File: config.mk
export PLATFORM = ihp-sg13g2
export DESIGN_NAME = logic_unit
export DESIGN_NICKNAME = d
export VERILOG_FILES = /design/src/rtl/logic_unit.sv
export SDC_FILE = /design/constraint.sdc
export NUM_CORES = 1
export LEC_CHECK = 0
export BUFFER_PORTS_ARGS = -buffer_cell sg13g2_buf_2
export CELL_PAD_IN_SITES_DETAIL_PLACEMENT = 0
export CELL_PAD_IN_SITES_GLOBAL_PLACEMENT = 1
export CORE_MARGIN = 20
export CORE_UTILIZATION = 40
export CTS_CLUSTER_SIZE = 6
export DETAILED_ROUTE_END_ITERATION = 6
export GPL_TIMING_DRIVEN = 0
export HOLD_SLACK_MARGIN = 0.12
export PLACE_DENSITY_LB_ADDON = 0.08
export SLEW_MARGIN = 20
export SYNTH_ARGS = -nofsm -noshare
export SYNTH_HDL_FRONTEND = slang
export SYNTH_SLANG_ARGS = --single-unit
File: constraint.sdc
create_clock -name clk -period 0.9 [get_ports clk]
set_input_delay 0 -clock clk [delete_from_list [all_inputs] [get_ports clk]]
set_output_delay 0 -clock clk [all_outputs]
set_load 0.01 [all_outputs]
File: src/rtl/logic_unit.sv
// logic_unit: pipelined eight-op bitwise unit with elastic valid/ready stages.
// Optional zero flag (port z and per-stage zero bits) is enabled by defining LOGIC_UNIT_ZERO_FLAG_EN.
module logic_unit #(
    parameter int WIDTH  = 32,
    parameter int STAGES = 2
) (
    input  logic             clk,
    input  logic             rst_n,
    input  logic             in_valid,
    output logic             in_ready,
    input  logic [2:0]       op,
    input  logic [0:WIDTH-1] a,
    input  logic [0:WIDTH-1] b,
    output logic             out_valid,
    input  logic             out_ready,
`ifdef LOGIC_UNIT_ZERO_FLAG_EN
    output logic             z,
`endif
    output logic [0:WIDTH-1] y
);
    logic [0:WIDTH-1]  res;
    logic [STAGES-1:0] v_q, v_d, rdy;
    logic [0:WIDTH-1]  d_q [STAGES];
    logic [0:WIDTH-1]  d_d [STAGES];
`ifdef LOGIC_UNIT_ZERO_FLAG_EN
    logic [STAGES-1:0] z_q, z_d;
`endif

    // Selected logical operation on the incoming operands.
    always_comb begin
        case (op)
            3'b000:  res = a & b;
            3'b001:  res = a | b;
            3'b010:  res = a ^ b;
            3'b011:  res = a & ~b;
            3'b100:  res = a | ~b;
            3'b101:  res = ~(a & b);
            3'b110:  res = ~(a | b);
            default: res = ~(a ^ b);
        endcase
    end

    // A stage can take a beat unless it and every later stage are full while the output stalls.
    always_comb begin
        for (int i = 0; i < STAGES; i++)
            rdy[i] = out_ready || !(&(v_q | STAGES'((1 << i) - 1)));
    end

    // Advance every stage that can take a beat; a stage with no incoming beat empties and clears.
    always_comb begin
        v_d = v_q;
        d_d = d_q;
`ifdef LOGIC_UNIT_ZERO_FLAG_EN
        z_d = z_q;
`endif
        if (rdy[0]) begin
            v_d[0] = in_valid;
            d_d[0] = in_valid ? res : '0;
`ifdef LOGIC_UNIT_ZERO_FLAG_EN
            z_d[0] = in_valid && (res == '0);
`endif
        end
        for (int i = 1; i < STAGES; i++) begin
            if (rdy[i]) begin
                v_d[i] = v_q[i-1];
                d_d[i] = v_q[i-1] ? d_q[i-1] : '0;
`ifdef LOGIC_UNIT_ZERO_FLAG_EN
                z_d[i] = v_q[i-1] && z_q[i-1];
`endif
            end
        end
    end

    // Pipeline registers; reset discards every in-flight beat immediately.
    always_ff @(posedge clk or negedge rst_n) begin
        if (!rst_n) begin
            v_q <= '0;
            for (int i = 0; i < STAGES; i++)
                d_q[i] <= '0;
`ifdef LOGIC_UNIT_ZERO_FLAG_EN
            z_q <= '0;
`endif
        end else begin
            v_q <= v_d;
            d_q <= d_d;
`ifdef LOGIC_UNIT_ZERO_FLAG_EN
            z_q <= z_d;
`endif
        end
    end

    assign in_ready  = rdy[0];
    assign out_valid = v_q[STAGES-1];
    assign y         = d_q[STAGES-1];
`ifdef LOGIC_UNIT_ZERO_FLAG_EN
    assign z         = z_q[STAGES-1];
`endif

endmodule
# Word level (Yosys, flattened, before mapping)
# Index checks and enable logic that the tools add are counted.
word_totals:
  register_bits: 66
  latchBits: 0
  mem_bits_rw: 0
  rom_bits: 0
  out_inout_bits: 34
  word_cells: 28
  n_memories: 0
op_classes:
  n_addsub: 0
  n_mul: 0
  div: 0
  magnitude_cmp: 0
  eq_ne: 6
  shifts: 0
  muxes: 3
  bitwise_logic: 9
  reduce_logical: 6
op_table:
  columns: ["cell", "count"]
  rows:
  - ["32-bit case mux with 7 select lines", 1]
  - ["32-bit NOT", 4]
  - ["32-bit AND", 2]
  - ["32-bit 2-to-1 mux", 2]
  - ["32-bit OR", 2]
  - ["32-bit XOR", 1]
  - ["3-bit equality test, second input constant", 3]
  - ["3-bit by 2-bit equality test with 1-bit output, second input constant", 2]
  - ["3-bit by 1-bit equality test with 1-bit output, second input constant", 1]
  - ["3-bit logical NOT", 1]
  - ["1-bit logical NOT", 2]
  - ["1-bit logical OR", 2]
  - ["2-bit AND reduction", 1]

# Longest topological paths before layout
# Gate-level depths: netlist (run 1).
depth:
  depth_word: 4
  ltp_mapped: 9

# Worst setup path before layout (run 1)
# No wires, ideal clock.
synth_path:
  path_type: "register to register"
  startpoint: "register v_q[1]"
  endpoint: "register d_q[33] (netlist bit)"
  setup_ps: 127
  t_arrival_ps: 751
  required_ps: 773
  path_slack_ps: 22
  path_stages_with_launch: 10
  n_path_buf: 3
  synth_period_minus_slack_ps: 878
  path_cell_list: "dfrbpq_1 -> nand2b_2 -> buf_8 -> nor2_2 -> buf_8 -> inv_16 -> buf_16 -> nand3_1 -> a21o_1 -> o21ai_1"
synth_between:
  elab_chain_cells: 3
synth_rtl:
  columns: ["item", "line", "text"]
  rows:
  - ["start, declared", "22", "logic [STAGES-1:0] v_q, v_d, rdy;"]
  - ["start signal, assigned", "84", "v_q <= v_d;"]
  - ["2-bit AND reduction", "46", "rdy[i] = out_ready || !(&(v_q | STAGES'((1 << i) - 1)));"]
  - ["1-bit logical NOT", "46", null]
  - ["1-bit logical OR", "46", null]
  - ["named net in_ready", "10", "output logic in_ready,"]
  - ["end signal, assigned by index", "79", "d_q[i] <= '0;"]
  - ["end signal, assigned", "85", "d_q <= d_d;"]
  - ["end, declared", "23", "logic [0:WIDTH-1] d_q [STAGES];"]
# The timed path passes the listed nets, and every way through them passes these cells.
# A chain may end at the register's enable or synchronous reset.

# Final worst setup path (run 1)
layout_path:
  startpoint: "register v_q[0]"
  endpoint: "register d_q[46] (netlist bit)"
layout_between:
  elab_chain_cells: 3
layout_rtl:
  columns: ["item", "line"]
  rows:
  - ["2-bit AND reduction", "46"]
  - ["1-bit logical NOT", "46"]
  - ["1-bit logical OR", "46"]
# Every way passes these cells.

==> results of run 1 <==
==> kinds of logic (layout without fill, tap and decap cells) <==
| group | count (synthesis) | after routing | synth area share |
|---|---|---|---|
| AOI/OAI and AO/OA | 215 | 215 | 0.208 |
| xor gates and xnor gates | 29 | 29 | 0.0406 |
| buffers and inverters | 132 | 418 | 0.142 |
| DFF | 66 | 66 | 0.312 |
| and+or+nand+nor | 328 | 328 | 0.297 |
==> cell type report <==
type | count | area (um^2) | area share
multi-input cells | 572 | 5660 | 0.390
repair buffers | 258 | 3220 | 0.222
flip-flops and latches | 66 | 3240 | 0.223
clock inverters | 14 | 76.2 | 0.00525
plain buffers | 95 | 1340 | 0.0925
clock buffers | 17 | 749 | 0.0517
inverters | 34 | 220 | 0.0151
==> metrics by stage <==
| step | setup slack, ns | hold WS (ns) | total power, W | setup TNS, ns | instance area (um^2) |
|---|---|---|---|---|---|
| after floorplan | 0.0224 | 0.0970 | 0.00552 | 0 | 10400 |
| after global placement | -0.227 | 0.253 | 0.00612 | -15.26 | 11300 |
| after detailed placement | -0.552 | 0.255 | 0.00626 | -25.30 | 11800 |
| after CTS | -0.129 | 0.0102 | 0.0105 | -2.96 | 14200 |
| after global routing | -0.153 | 0.0236 | 0.0110 | -4.63 | 14500 |
| final | -0.108 | 0.0243 | 0.0106 | -2.01 | 14500 |
==> power by group <==
| part | internal [W] | switching (W) | total [W] |
|---|---|---|---|
| sequential | 0.00434 | 0.000104 | 0.00445 |
| combinational | 0.00119 | 0.00104 | 0.00224 |
| clock | 0.00270 | 0.00118 | 0.00388 |
| total | 0.00824 | 0.00233 | 0.0106 |
==> sequential cells by signal (all words and copies together) (netlist names) <==
register	count
d_q	32
y	32
v_q	2
==> how the worst max path moves through the flow <==
stage,startpoint,to
2_1_floorplan,v_q[1]$_DFFE_PN0P_,d_q[33]$_DFFE_PN0P_
3_3_place_gp,rst_n,y[28]$_DFFE_PN0P_
3_5_place_dp,op[2],d_q[46]$_DFFE_PN0P_
4_1_cts,v_q[0]$_DFFE_PN0P_,d_q[51]$_DFFE_PN0P_
5_1_grt,v_q[1]$_DFFE_PN0P_,d_q[54]$_DFFE_PN0P_
6_report,v_q[0]$_DFFE_PN0P_,d_q[46]$_DFFE_PN0P_
==> timing repair <==
| item | in CTS | in global routing |
|---|---|---|
| pin swaps | 10 | 13 |
| endpoints found under the setup margin | 63 | 61 |
| setup buffers | 13 | 7 |
| gates resized for setup | 53 | 38 |
| endpoints found under the hold margin | 34 | 2 |
==> synthesized netlist by cell type <==
| master | n | area [um^2] |
|---|---|---|
| and3_1 | 6 | 76.2 |
| nor3_1 | 3 | 27.2 |
| nor2b_2 | 1 | 12.7 |
| buf_16 | 4 | 181 |
| a22oi_1 | 58 | 629 |
| inv_1 | 32 | 174 |
| o21ai_1 | 70 | 635 |
| nand4_1 | 3 | 32.7 |
| inv_16 | 1 | 34.5 |
| nand2b_1 | 1 | 9.07 |
| buf_8 | 16 | 377 |
| inv_2 | 1 | 7.26 |
| buf_2 | 19 | 172 |
| nor3_2 | 1 | 16.3 |
| a21oi_1 | 58 | 526 |
| or3_1 | 64 | 813 |
| a21o_1 | 29 | 368 |
| xnor2_1 | 29 | 421 |
| buf_4 | 14 | 203 |
| nor2b_1 | 61 | 553 |
| buf_1 | 45 | 327 |
| nand2_1 | 62 | 450 |
| nand2b_2 | 1 | 14.5 |
| nand3_1 | 61 | 553 |
| and2_1 | 31 | 281 |
| dfrbpq_1 | 66 | 3230 |
| nor2_1 | 32 | 232 |
| nor2_2 | 1 | 10.9 |
==> layer usage <==
metal,GRT usage,vias to the layer above
Metal1,-,3245
Metal2,0.254,2945
Metal3,0.164,297
Metal4,0.00520,5
Metal5,0,-
==> critical path, stage by stage, from the launching register on <==
cell	delay, ns
dfrbpq_2	0.20
inv_4	0.03
nor2_2	0.04
buf_8	0.09
inv_16	0.04
buf_16	0.07
buf_16	0.07
nand3_1	0.07
a21o_1	0.13
o21ai_1	0.12
==> summary.md, run 1 <==
| Metric | Value |
|---|---|
| Clock tree sinks | `66` |
| Worst-Margin Slew | `roughly 0.28 ns` |
| Metal3 WL | `between 10,000 and 15,000 um` |
| CTS tree | `built` |
| Result of the run | `complete, but fails checks` |
| DIE AREA | `40,400 um^2` |
| DRT iter0 DRCs | `roughly 440` |
| Die width | `between 200 and 250 um` |
| Share of cells above drive strength 1 | `0.202` |
| Hold Fails Final Rpt | `0` |
| FF-to-FF path depth | `9` |
| YS warnings | `1` |
| Antenna diodes | `0` |
| Initial antenna violation count | `0` |
| Vias in the first global route | `6,492` |
| Die height | `around 200 um` |
| Total GRT Usage | `0.103` |
| IO buf count | `100` |
| Final core occ | `0.582` |
| Ports placed on the boundary | `around 110` |
| WHS Path Cells | `4` |
| Clock Pin Slew Worst Setup and Hold Paths | `~0.03 ns` |
| Max Cap Viol | `0` |
| First-pass DRT Iterations | `5` |
| Remaining Overflow, GRT | `0` |
| First-pass GRT wire length | `between 40,000 and 50,000 um` |
| Sequential area share after synthesis | `0.312` |
| Hold Path Origin | `out_ready` |
| FF-to-FF End | `d_q[46]$_DFFE_PN0P_` |
| F_max | `0.992 GHz` |
| Reg-to-reg startpoint | `v_q[0]$_DFFE_PN0P_` |
| Unique masters post-synth | `28` |
| Minimum clock period | `about 1.0 ns` |
| Worst-case clock buffer depth | `2` |
| Wire length on Metal2 | `roughly 15,000 um` |
| Violated checks | `fanout limit, setup timing` |
| Max-slew violation count | `0` |
| Commonest non-fill, non-tap cells in the layout | `buf_2, buf_1, o21ai_1` |
| Capturing element type of the critical path | `flip-flop` |
| Startpoint Class | `flip-flop` |
| Critical path peak fanout | `8` |
| Placed insts | `between 900 and 1,000` |
| Vias per cell | `approximately 6` |
| Clock root buffer | `buf_8` |
| Number of tap instances | `0` |
| Hold Path End | `y[0]$_DFFE_PN0P_` |
| R2r setup slk | `-0.11 ns` |
| CP Data Required Time | `around 1.1 ns` |
| Clk Latency, worst-skew pair | `~0.30 ns` |
| Headroom to the max-slew limit | `0.890` |
| Final setup vio count | `49` |
| Mapped Area | `10,400 um^2` |
| Initial Util | `0.416` |
| Final clock skew | `between 0.003 and 0.004 ns` |
| Largest net degree at the start of global routing | `17` |
| Core Area | `about 25,000 um^2` |
| Vias post-DR | `about 6,500` |
| Leakage power total | `767 nW` |
| Mapped Cells | `770` |
| Synth Net Count | `roughly 840` |
| FF+latch count, synth | `66` |
| Worst Hold Class | `in2reg` |
| Area Overhead vs Synth | `39.8%` |
| Power Density | `~730 nW/um^2` |
| Period utilization | `1.12` |
| Critical path class | `reg2reg` |
| Synth Area per Inst | `13.5 um^2` |
| Drt drc | `0` |
| Detail Placement HPWL | `between 20,000 and 25,000 um` |
| Metal4 wire length | `roughly 2000 um` |
| Post-Route WL | `~31,000 um` |
| Gpl congestion | `~0.52` |
| CTS H-tree lvls | `4` |
| Num CTS Buffers | `17` |
| Filler Cell Count | `1,416` |
| Leading cell type in the layout, fill and taps excluded | `buf_2` |
| Post-Layout Cell Count | `between 1,000 and 1,500` |
| Worst Path Arrival | `1.16 ns` |
| Fin nets | `around 1,100` |
| Max-fanout violation count | `1` |
| Row cnt | `41` |
| Unrepaired setup endpoints after global routing | `yes` |
| Routed Antenna Nets | `0` |
| Final worst setup slack | `-0.108 ns` |
| Hold Buf Count CTS | `68` |
| Peak VDD IR | `about 11,000 uV` |
| Top layer in use | `Metal5` |
| Average wire per standard cell | `between 20 and 30 um` |
(Power assumes the default switching activity.)
==> run 2: changes to the inputs <==
- CORE_UTILIZATION: 40 -> 30
==> run 2 against run 1 <==
Net effect:
- the run still ends with fanout limit, setup timing unresolved
- register-to-register slack improved by 0.03 ns
- combinational power shrank 3%
- non-clock buffer count up 2
- final area down 1.1%
- sequential power about the same
- critical path depth fell by 1
- setup slack better by 0.033 ns
- cell count up 0.19%
- sequential share of layout area up 0.27 points
- largest cell class unchanged
- largest power group unchanged
==> summary.md, run 2 (same netlist as run 1, synthesis figures left out) <==
| Metric | Value |
|---|---|
| R2r setup slk | `-0.08 ns` |
| Number of tap instances | `0` |
| Worst-case clock buffer depth | `2` |
| Period utilization | `1.08` |
| Die height | `226 um` |
| Share of cells above drive strength 1 | `0.201` |
| Max-slew violation count | `0` |
| Area Overhead vs Synth | `38.2%` |
| Minimum clock period | `slightly below 1 ns` |
| Final core occ | `0.426` |
| Hold Buf Count CTS | `70` |
| Power Density | `~730 nW/um^2` |
| First-pass GRT wire length | `roughly 48,000 um` |
| Hold slack | `approximately 0.043 ns` |
| Violated checks | `fanout limit, setup timing` |
| Vias per cell | `approximately 5.9` |
| CP Data Required Time | `about 1.1 ns` |
| Max-fanout violation count | `1` |
| Clock tree sinks | `66` |
| Row cnt | `48` |
| Fin nets | `between 1,000 and 1,500` |
| Routed Antenna Nets | `0` |
| Antenna diodes | `0` |
| Capturing element type of the critical path | `flip-flop` |
| Initial antenna violation count | `0` |
| Startpoint Class | `flip-flop` |
| Detail Placement HPWL | `25,700 um` |
| Initial Util | `0.308` |
| Gpl congestion | `0.502` |
| Total GRT Usage | `0.0850` |
| Post-Route Setup TNS | `-1.65 ns` |
| Max Cap Viol | `0` |
| First-pass DRT Iterations | `4` |
| Result of the run | `complete, but fails checks` |
| Clock Pin Slew Worst Setup and Hold Paths | `roughly 0.030 ns` |
| Peak VDD IR | `15,200 uV` |
| Leakage power total | `about 1300 nW` |
| Unrepaired setup endpoints after global routing | `yes` |
| Final clock skew | `slightly below 0.004 ns` |
| Core Area | `about 34,000 um^2` |
| Largest net degree at the start of global routing | `17` |
| Vias in the first global route | `6,449` |
| Final worst setup slack | `-0.0753 ns` |
| DIE AREA | `about 51,000 um^2` |
| IO buf count | `100` |
| Commonest non-fill, non-tap cells in the layout | `buf_2, buf_1, o21ai_1, dlygate4sd3_1` |
| CTS H-tree lvls | `4` |
| Critical path class | `reg2reg` |
| Worst Hold Class | `in2reg` |
| Ports placed on the boundary | `105` |
| Worst Path Arrival | `1.15 ns` |
| Final setup vio count | `48` |
| Post-Layout Cell Count | `1,058` |
| Clock root buffer | `buf_8` |
| F_max | `1.03 GHz` |
| Drt drc | `0` |
| Clk Latency, worst-skew pair | `roughly 0.3 ns` |
| Total power | `about 0.011 W` |
| Placed insts | `~940` |
| CTS tree | `built` |
| Worst-Margin Slew | `between 0.2 and 0.3 ns` |
| Die width | `~230 um` |
| Critical path peak fanout | `8` |
| Vias post-DR | `6,239` |
| Hold Fails Final Rpt | `0` |
| Average wire per standard cell | `30.9 um` |
| Post-Route WL | `approximately 33,000 um` |
| Leading cell type in the layout, fill and taps excluded | `buf_2` |
| Num CTS Buffers | `17` |
| DRT iter0 DRCs | `just under 300` |
| Headroom to the max-slew limit | `0.887` |
| Remaining Overflow, GRT | `0` |
## run 2: layout make-up
cell class | instances | area (um^2)
Fill cell | 2157 | 19400
Multi-Input combinational cell | 572 | 5670
Sequential cell | 66 | 3240
Timing Repair Buffer | 259 | 3100
Buffer | 96 | 1300
Clock buffer | 17 | 749
Inverter | 34 | 220
Clock inverter | 14 | 76.2
## run 2: critical path: stages, from the launching register on
cell,delay [ns]
dfrbpq_2,0.18
nand2b_2,0.04
buf_1,0.09
buf_8,0.09
buf_16,0.07
buf_16,0.07
buf_16,0.07
nand3_1,0.17
o21ai_1,0.07
## run 2: through the flow
stage / setup slack, ns / cell area, um^2
detailed placement: -0.518 / 11800
floorplan: 0.0224 / 10400
global placement: -0.293 / 11300
CTS: -0.131 / 14100
global route: -0.160 / 14300
finish: -0.0753 / 14300
## run 2: final timing paths
check	startpoint	cells past startpoint	to
worst min-delay path	out_ready	4	y[0]$_DFFE_PN0P_
max in group asynchronous	rst_n	5	d_q[39]$_DFFE_PN0P_
worst min register to register	d_q[35]$_DFFE_PN0P_	2	d_q[35]$_DFFE_PN0P_
worst max-delay path	v_q[1]$_DFFE_PN0P_	8	y[10]$_DFFE_PN0P_
worst max register to register	v_q[1]$_DFFE_PN0P_	8	y[10]$_DFFE_PN0P_
min in group asynchronous	rst_n	3	y[21]$_DFFE_PN0P_
## run 2: power breakdown
| group | total, W | switching, W | internal (W) |
|---|---|---|---|
| registers | 0.00445 | 0.000105 | 0.00434 |
| clock network | 0.00387 | 0.00117 | 0.00270 |
| logic | 0.00218 | 0.00104 | 0.00114 |
| total | 0.0105 | 0.00231 | 0.00819 |
## run 2: repair_timing
item | 4_1_cts | 5_1_grt
hold endpoints to repair | 39 | 2
setup buffers | 9 | 9
setup endpoints to repair | 62 | 63
pin swaps | 11 | 12
resized for setup | 44 | 29
## run 2: metal layers
| metal | wire length, um | up-vias | global-route usage | share of wire |
|---|---|---|---|---|
| Metal5 | 0 | - | 0 | 0 |
| Metal2 | 17000 | 2843 | 0.209 | 0.52 |
| Metal3 | 14700 | 147 | 0.138 | 0.45 |
| Metal1 | - | 3249 | - | - |
| Metal4 | 990 | 0 | 0.000344 | 0.030 |
==> run 3: changes to the inputs <==
- CELL_PAD_IN_SITES_DETAIL_PLACEMENT: 0 -> 1
- CELL_PAD_IN_SITES_GLOBAL_PLACEMENT: 1 -> 2
- TNS_END_PERCENT: not set -> 10
==> run 3 against run 2 <==
Net effect:
- the flow still finishes with violations (fanout limit, setup timing)
- final area shrank 1.2%
- critical path depth increased by 1
- global-route usage is 0.66 points higher
- via count up 2.9%
- clock power is 1% higher
- critical endpoint is now d_q[38]$_DFFE_PN0P_
- hold slack gained 0.045 ns
- critical path type unchanged
==> summary.md, run 3 (same netlist as run 1, synthesis figures left out) <==
| Metric | Value |
|---|---|
| Die width | `~230 um` |
| Drt drc | `0` |
| Fin nets | `1,108` |
| Violated checks | `fanout limit, setup timing` |
| Post-route cell area | `14,200 um^2` |
| Unrepaired setup endpoints after global routing | `yes` |
| Slowest-stage cell, CP | `dfrbpq_1` |
| Worst-case clock buffer depth | `2` |
| Commonest non-fill, non-tap cells in the layout | `buf_2, buf_1, o21ai_1` |
| Final setup vio count | `35` |
| Critical path peak fanout | `5` |
| Core Area | `33,700 um^2` |
| Average wire per standard cell | `around 33 um` |
| Metal4 Use GR | `0.00472` |
| First-pass DRT Iterations | `4` |
| Capturing element type of the critical path | `flip-flop` |
| Num CTS Buffers | `17` |
| Antenna diodes | `0` |
| Grt Metal3 use | `0.147` |
| CTS H-tree lvls | `4` |
| Worst-Margin Slew | `about 0.28 ns` |
| Die height | `between 200 and 250 um` |
| Clock root buffer | `buf_8` |
| Row cnt | `48` |
| Routing usage on Metal2 | `0.224` |
| Worst Path Arrival | `between 1 and 1.5 ns` |
| Period utilization | `1.09` |
| Result of the run | `complete, but fails checks` |
| IO buf count | `100` |
| Placed cell areas | `11,800 um^2` |
| Clock Pin Slew Worst Setup and Hold Paths | `0.03 ns` |
| Ports placed on the boundary | `around 110` |
| Critical path class | `reg2reg` |
| Share of cells above drive strength 1 | `0.197` |
| Filler Cell Count | `approximately 2,400` |
| Max-fanout violation count | `1` |
| Post-Route Setup TNS | `-1.49 ns` |
| Vias in the first global route | `6,934` |
| Minimum clock period | `0.984 ns` |
| Post-Route WL | `roughly 35,000 um` |
| Total GRT Usage | `0.0916` |
| Remaining Overflow, GRT | `0` |
| Leading cell type in the layout, fill and taps excluded | `buf_2` |
| Slowest stage delay, CP | `0.18 ns` |
| Max-slew violation count | `0` |
| Number of tap instances | `0` |
| Peak VDD IR | `roughly 24,000 uV` |
| DIE AREA | `approximately 50,000 um^2` |
| Initial antenna violation count | `0` |
| Initial Util | `0.308` |
| DRT iter0 DRCs | `about 350` |
| CP Data Required Time | `roughly 1.1 ns` |
| Leakage power total | `approximately 1200 nW` |
| Top Usage Layer GRT | `Metal2` |
| Final clock skew | `about 0.0076 ns` |
| Vias post-DR | `around 6,400` |
| Clk Latency, worst-skew pair | `0.30 ns` |
| Setup WS pre-CTS | `-0.544 ns` |
| Routed Antenna Nets | `0` |
| CTS tree | `built` |
| Headroom to the max-slew limit | `0.890` |
| Hold slack | `just under 0.09 ns` |
| Vias per cell | `slightly above 6` |
| Worst Hold Class | `in2reg` |
| Clock tree sinks | `66` |
| First-pass GRT wire length | `between 50,000 and 60,000 um` |
| F_max | `about 1.0 GHz` |
| Startpoint Class | `flip-flop` |
| Hold Buf Count CTS | `between 60 and 70` |
| Gpl congestion | `just over 0.5` |
| Final worst setup slack | `-0.0844 ns` |
| Hold Fails Final Rpt | `0` |
| Area Overhead vs Synth | `36.6%` |
| Cell Chain, Critical Path | `nand2b_2 -> nor2_2 -> buf_8 -> inv_16 -> buf_16 -> buf_16 -> nand3_1 -> a21o_1 -> o21ai_1` |
| Detail Placement HPWL | `27,400 um` |
| Largest net degree at the start of global routing | `17` |
| Power Density | `approximately 740 nW/um^2` |
| Max Cap Viol | `0` |
| CP most frequent cell | `buf_16` |
==> run 3: where the power goes <==
part | switching [W] | internal, W
clock | 0.00120 | 0.00271
sequential | 0.000106 | 0.00434
combinational | 0.00107 | 0.00110
total | 0.00238 | 0.00815
==> run 3: metal layers <==
metal / wire length, um / vias to the layer above
Metal1: - / 3238
Metal4: 1290 / 0
Metal2: 18200 / 2985
Metal5: 0 / -
Metal3: 15500 / 195
==> run 3: area by class of cell <==
cell class                      count  area [um^2]  share of cell area
Multi-Input combinational cell    572         5660               0.400
Buffer                             96         1270              0.0899
Sequential cell                    66         3240               0.228
Inverter                           34          220              0.0155
Clock buffer                       17          749              0.0529
Timing Repair Buffer              250         2950               0.208
Clock inverter                     14         76.2             0.00538
==> run 3: critical path: cells and delay by family (launching register included) <==
family | cells | cell delay, ns
AOI/OAI and AO/OA | 2 | 0.24
buffers and inverters | 4 | 0.27
DFF | 1 | 0.18
and+or+nand+nor | 3 | 0.16
==> run 3: final timing paths <==
check | start | depth (start not counted) | slack [ns] | end
max in group asynchronous | rst_n | 5 | 0.10 | d_q[57]$_DFFE_PN0P_
worst min register to register | d_q[59]$_DFFE_PN0P_ | 2 | 0.28 | d_q[59]$_DFFE_PN0P_
min in group asynchronous | rst_n | 3 | 0.25 | y[31]$_DFFE_PN0P_
worst max register to register | v_q[1]$_DFFE_PN0P_ | 9 | -0.08 | d_q[38]$_DFFE_PN0P_
worst min-delay path | out_ready | 5 | 0.09 | y[31]$_DFFE_PN0P_
worst max-delay path | v_q[1]$_DFFE_PN0P_ | 9 | -0.08 | d_q[38]$_DFFE_PN0P_
==> run 3: timing repair <==
action | CTS | global route
endpoints found under the hold margin | 37 | 3
gates resized for setup | 51 | 18
endpoints found under the setup margin | 64 | 70
setup buffers | 6 | 5
pin swaps | 9 | 6
==> run 3: per-stage QoR <==
| stage | std cells | power (W) | util |
|---|---|---|---|
| floorplan | 770 | 0.00552 | - |
| global placement | 870 | 0.00617 | 0.335 |
| detailed placement | 941 | 0.00633 | 0.350 |
| CTS | 1045 | 0.0106 | 0.417 |
| global route | 1049 | 0.0110 | 0.420 |
| finish | 1049 | 0.0105 | 0.420 |
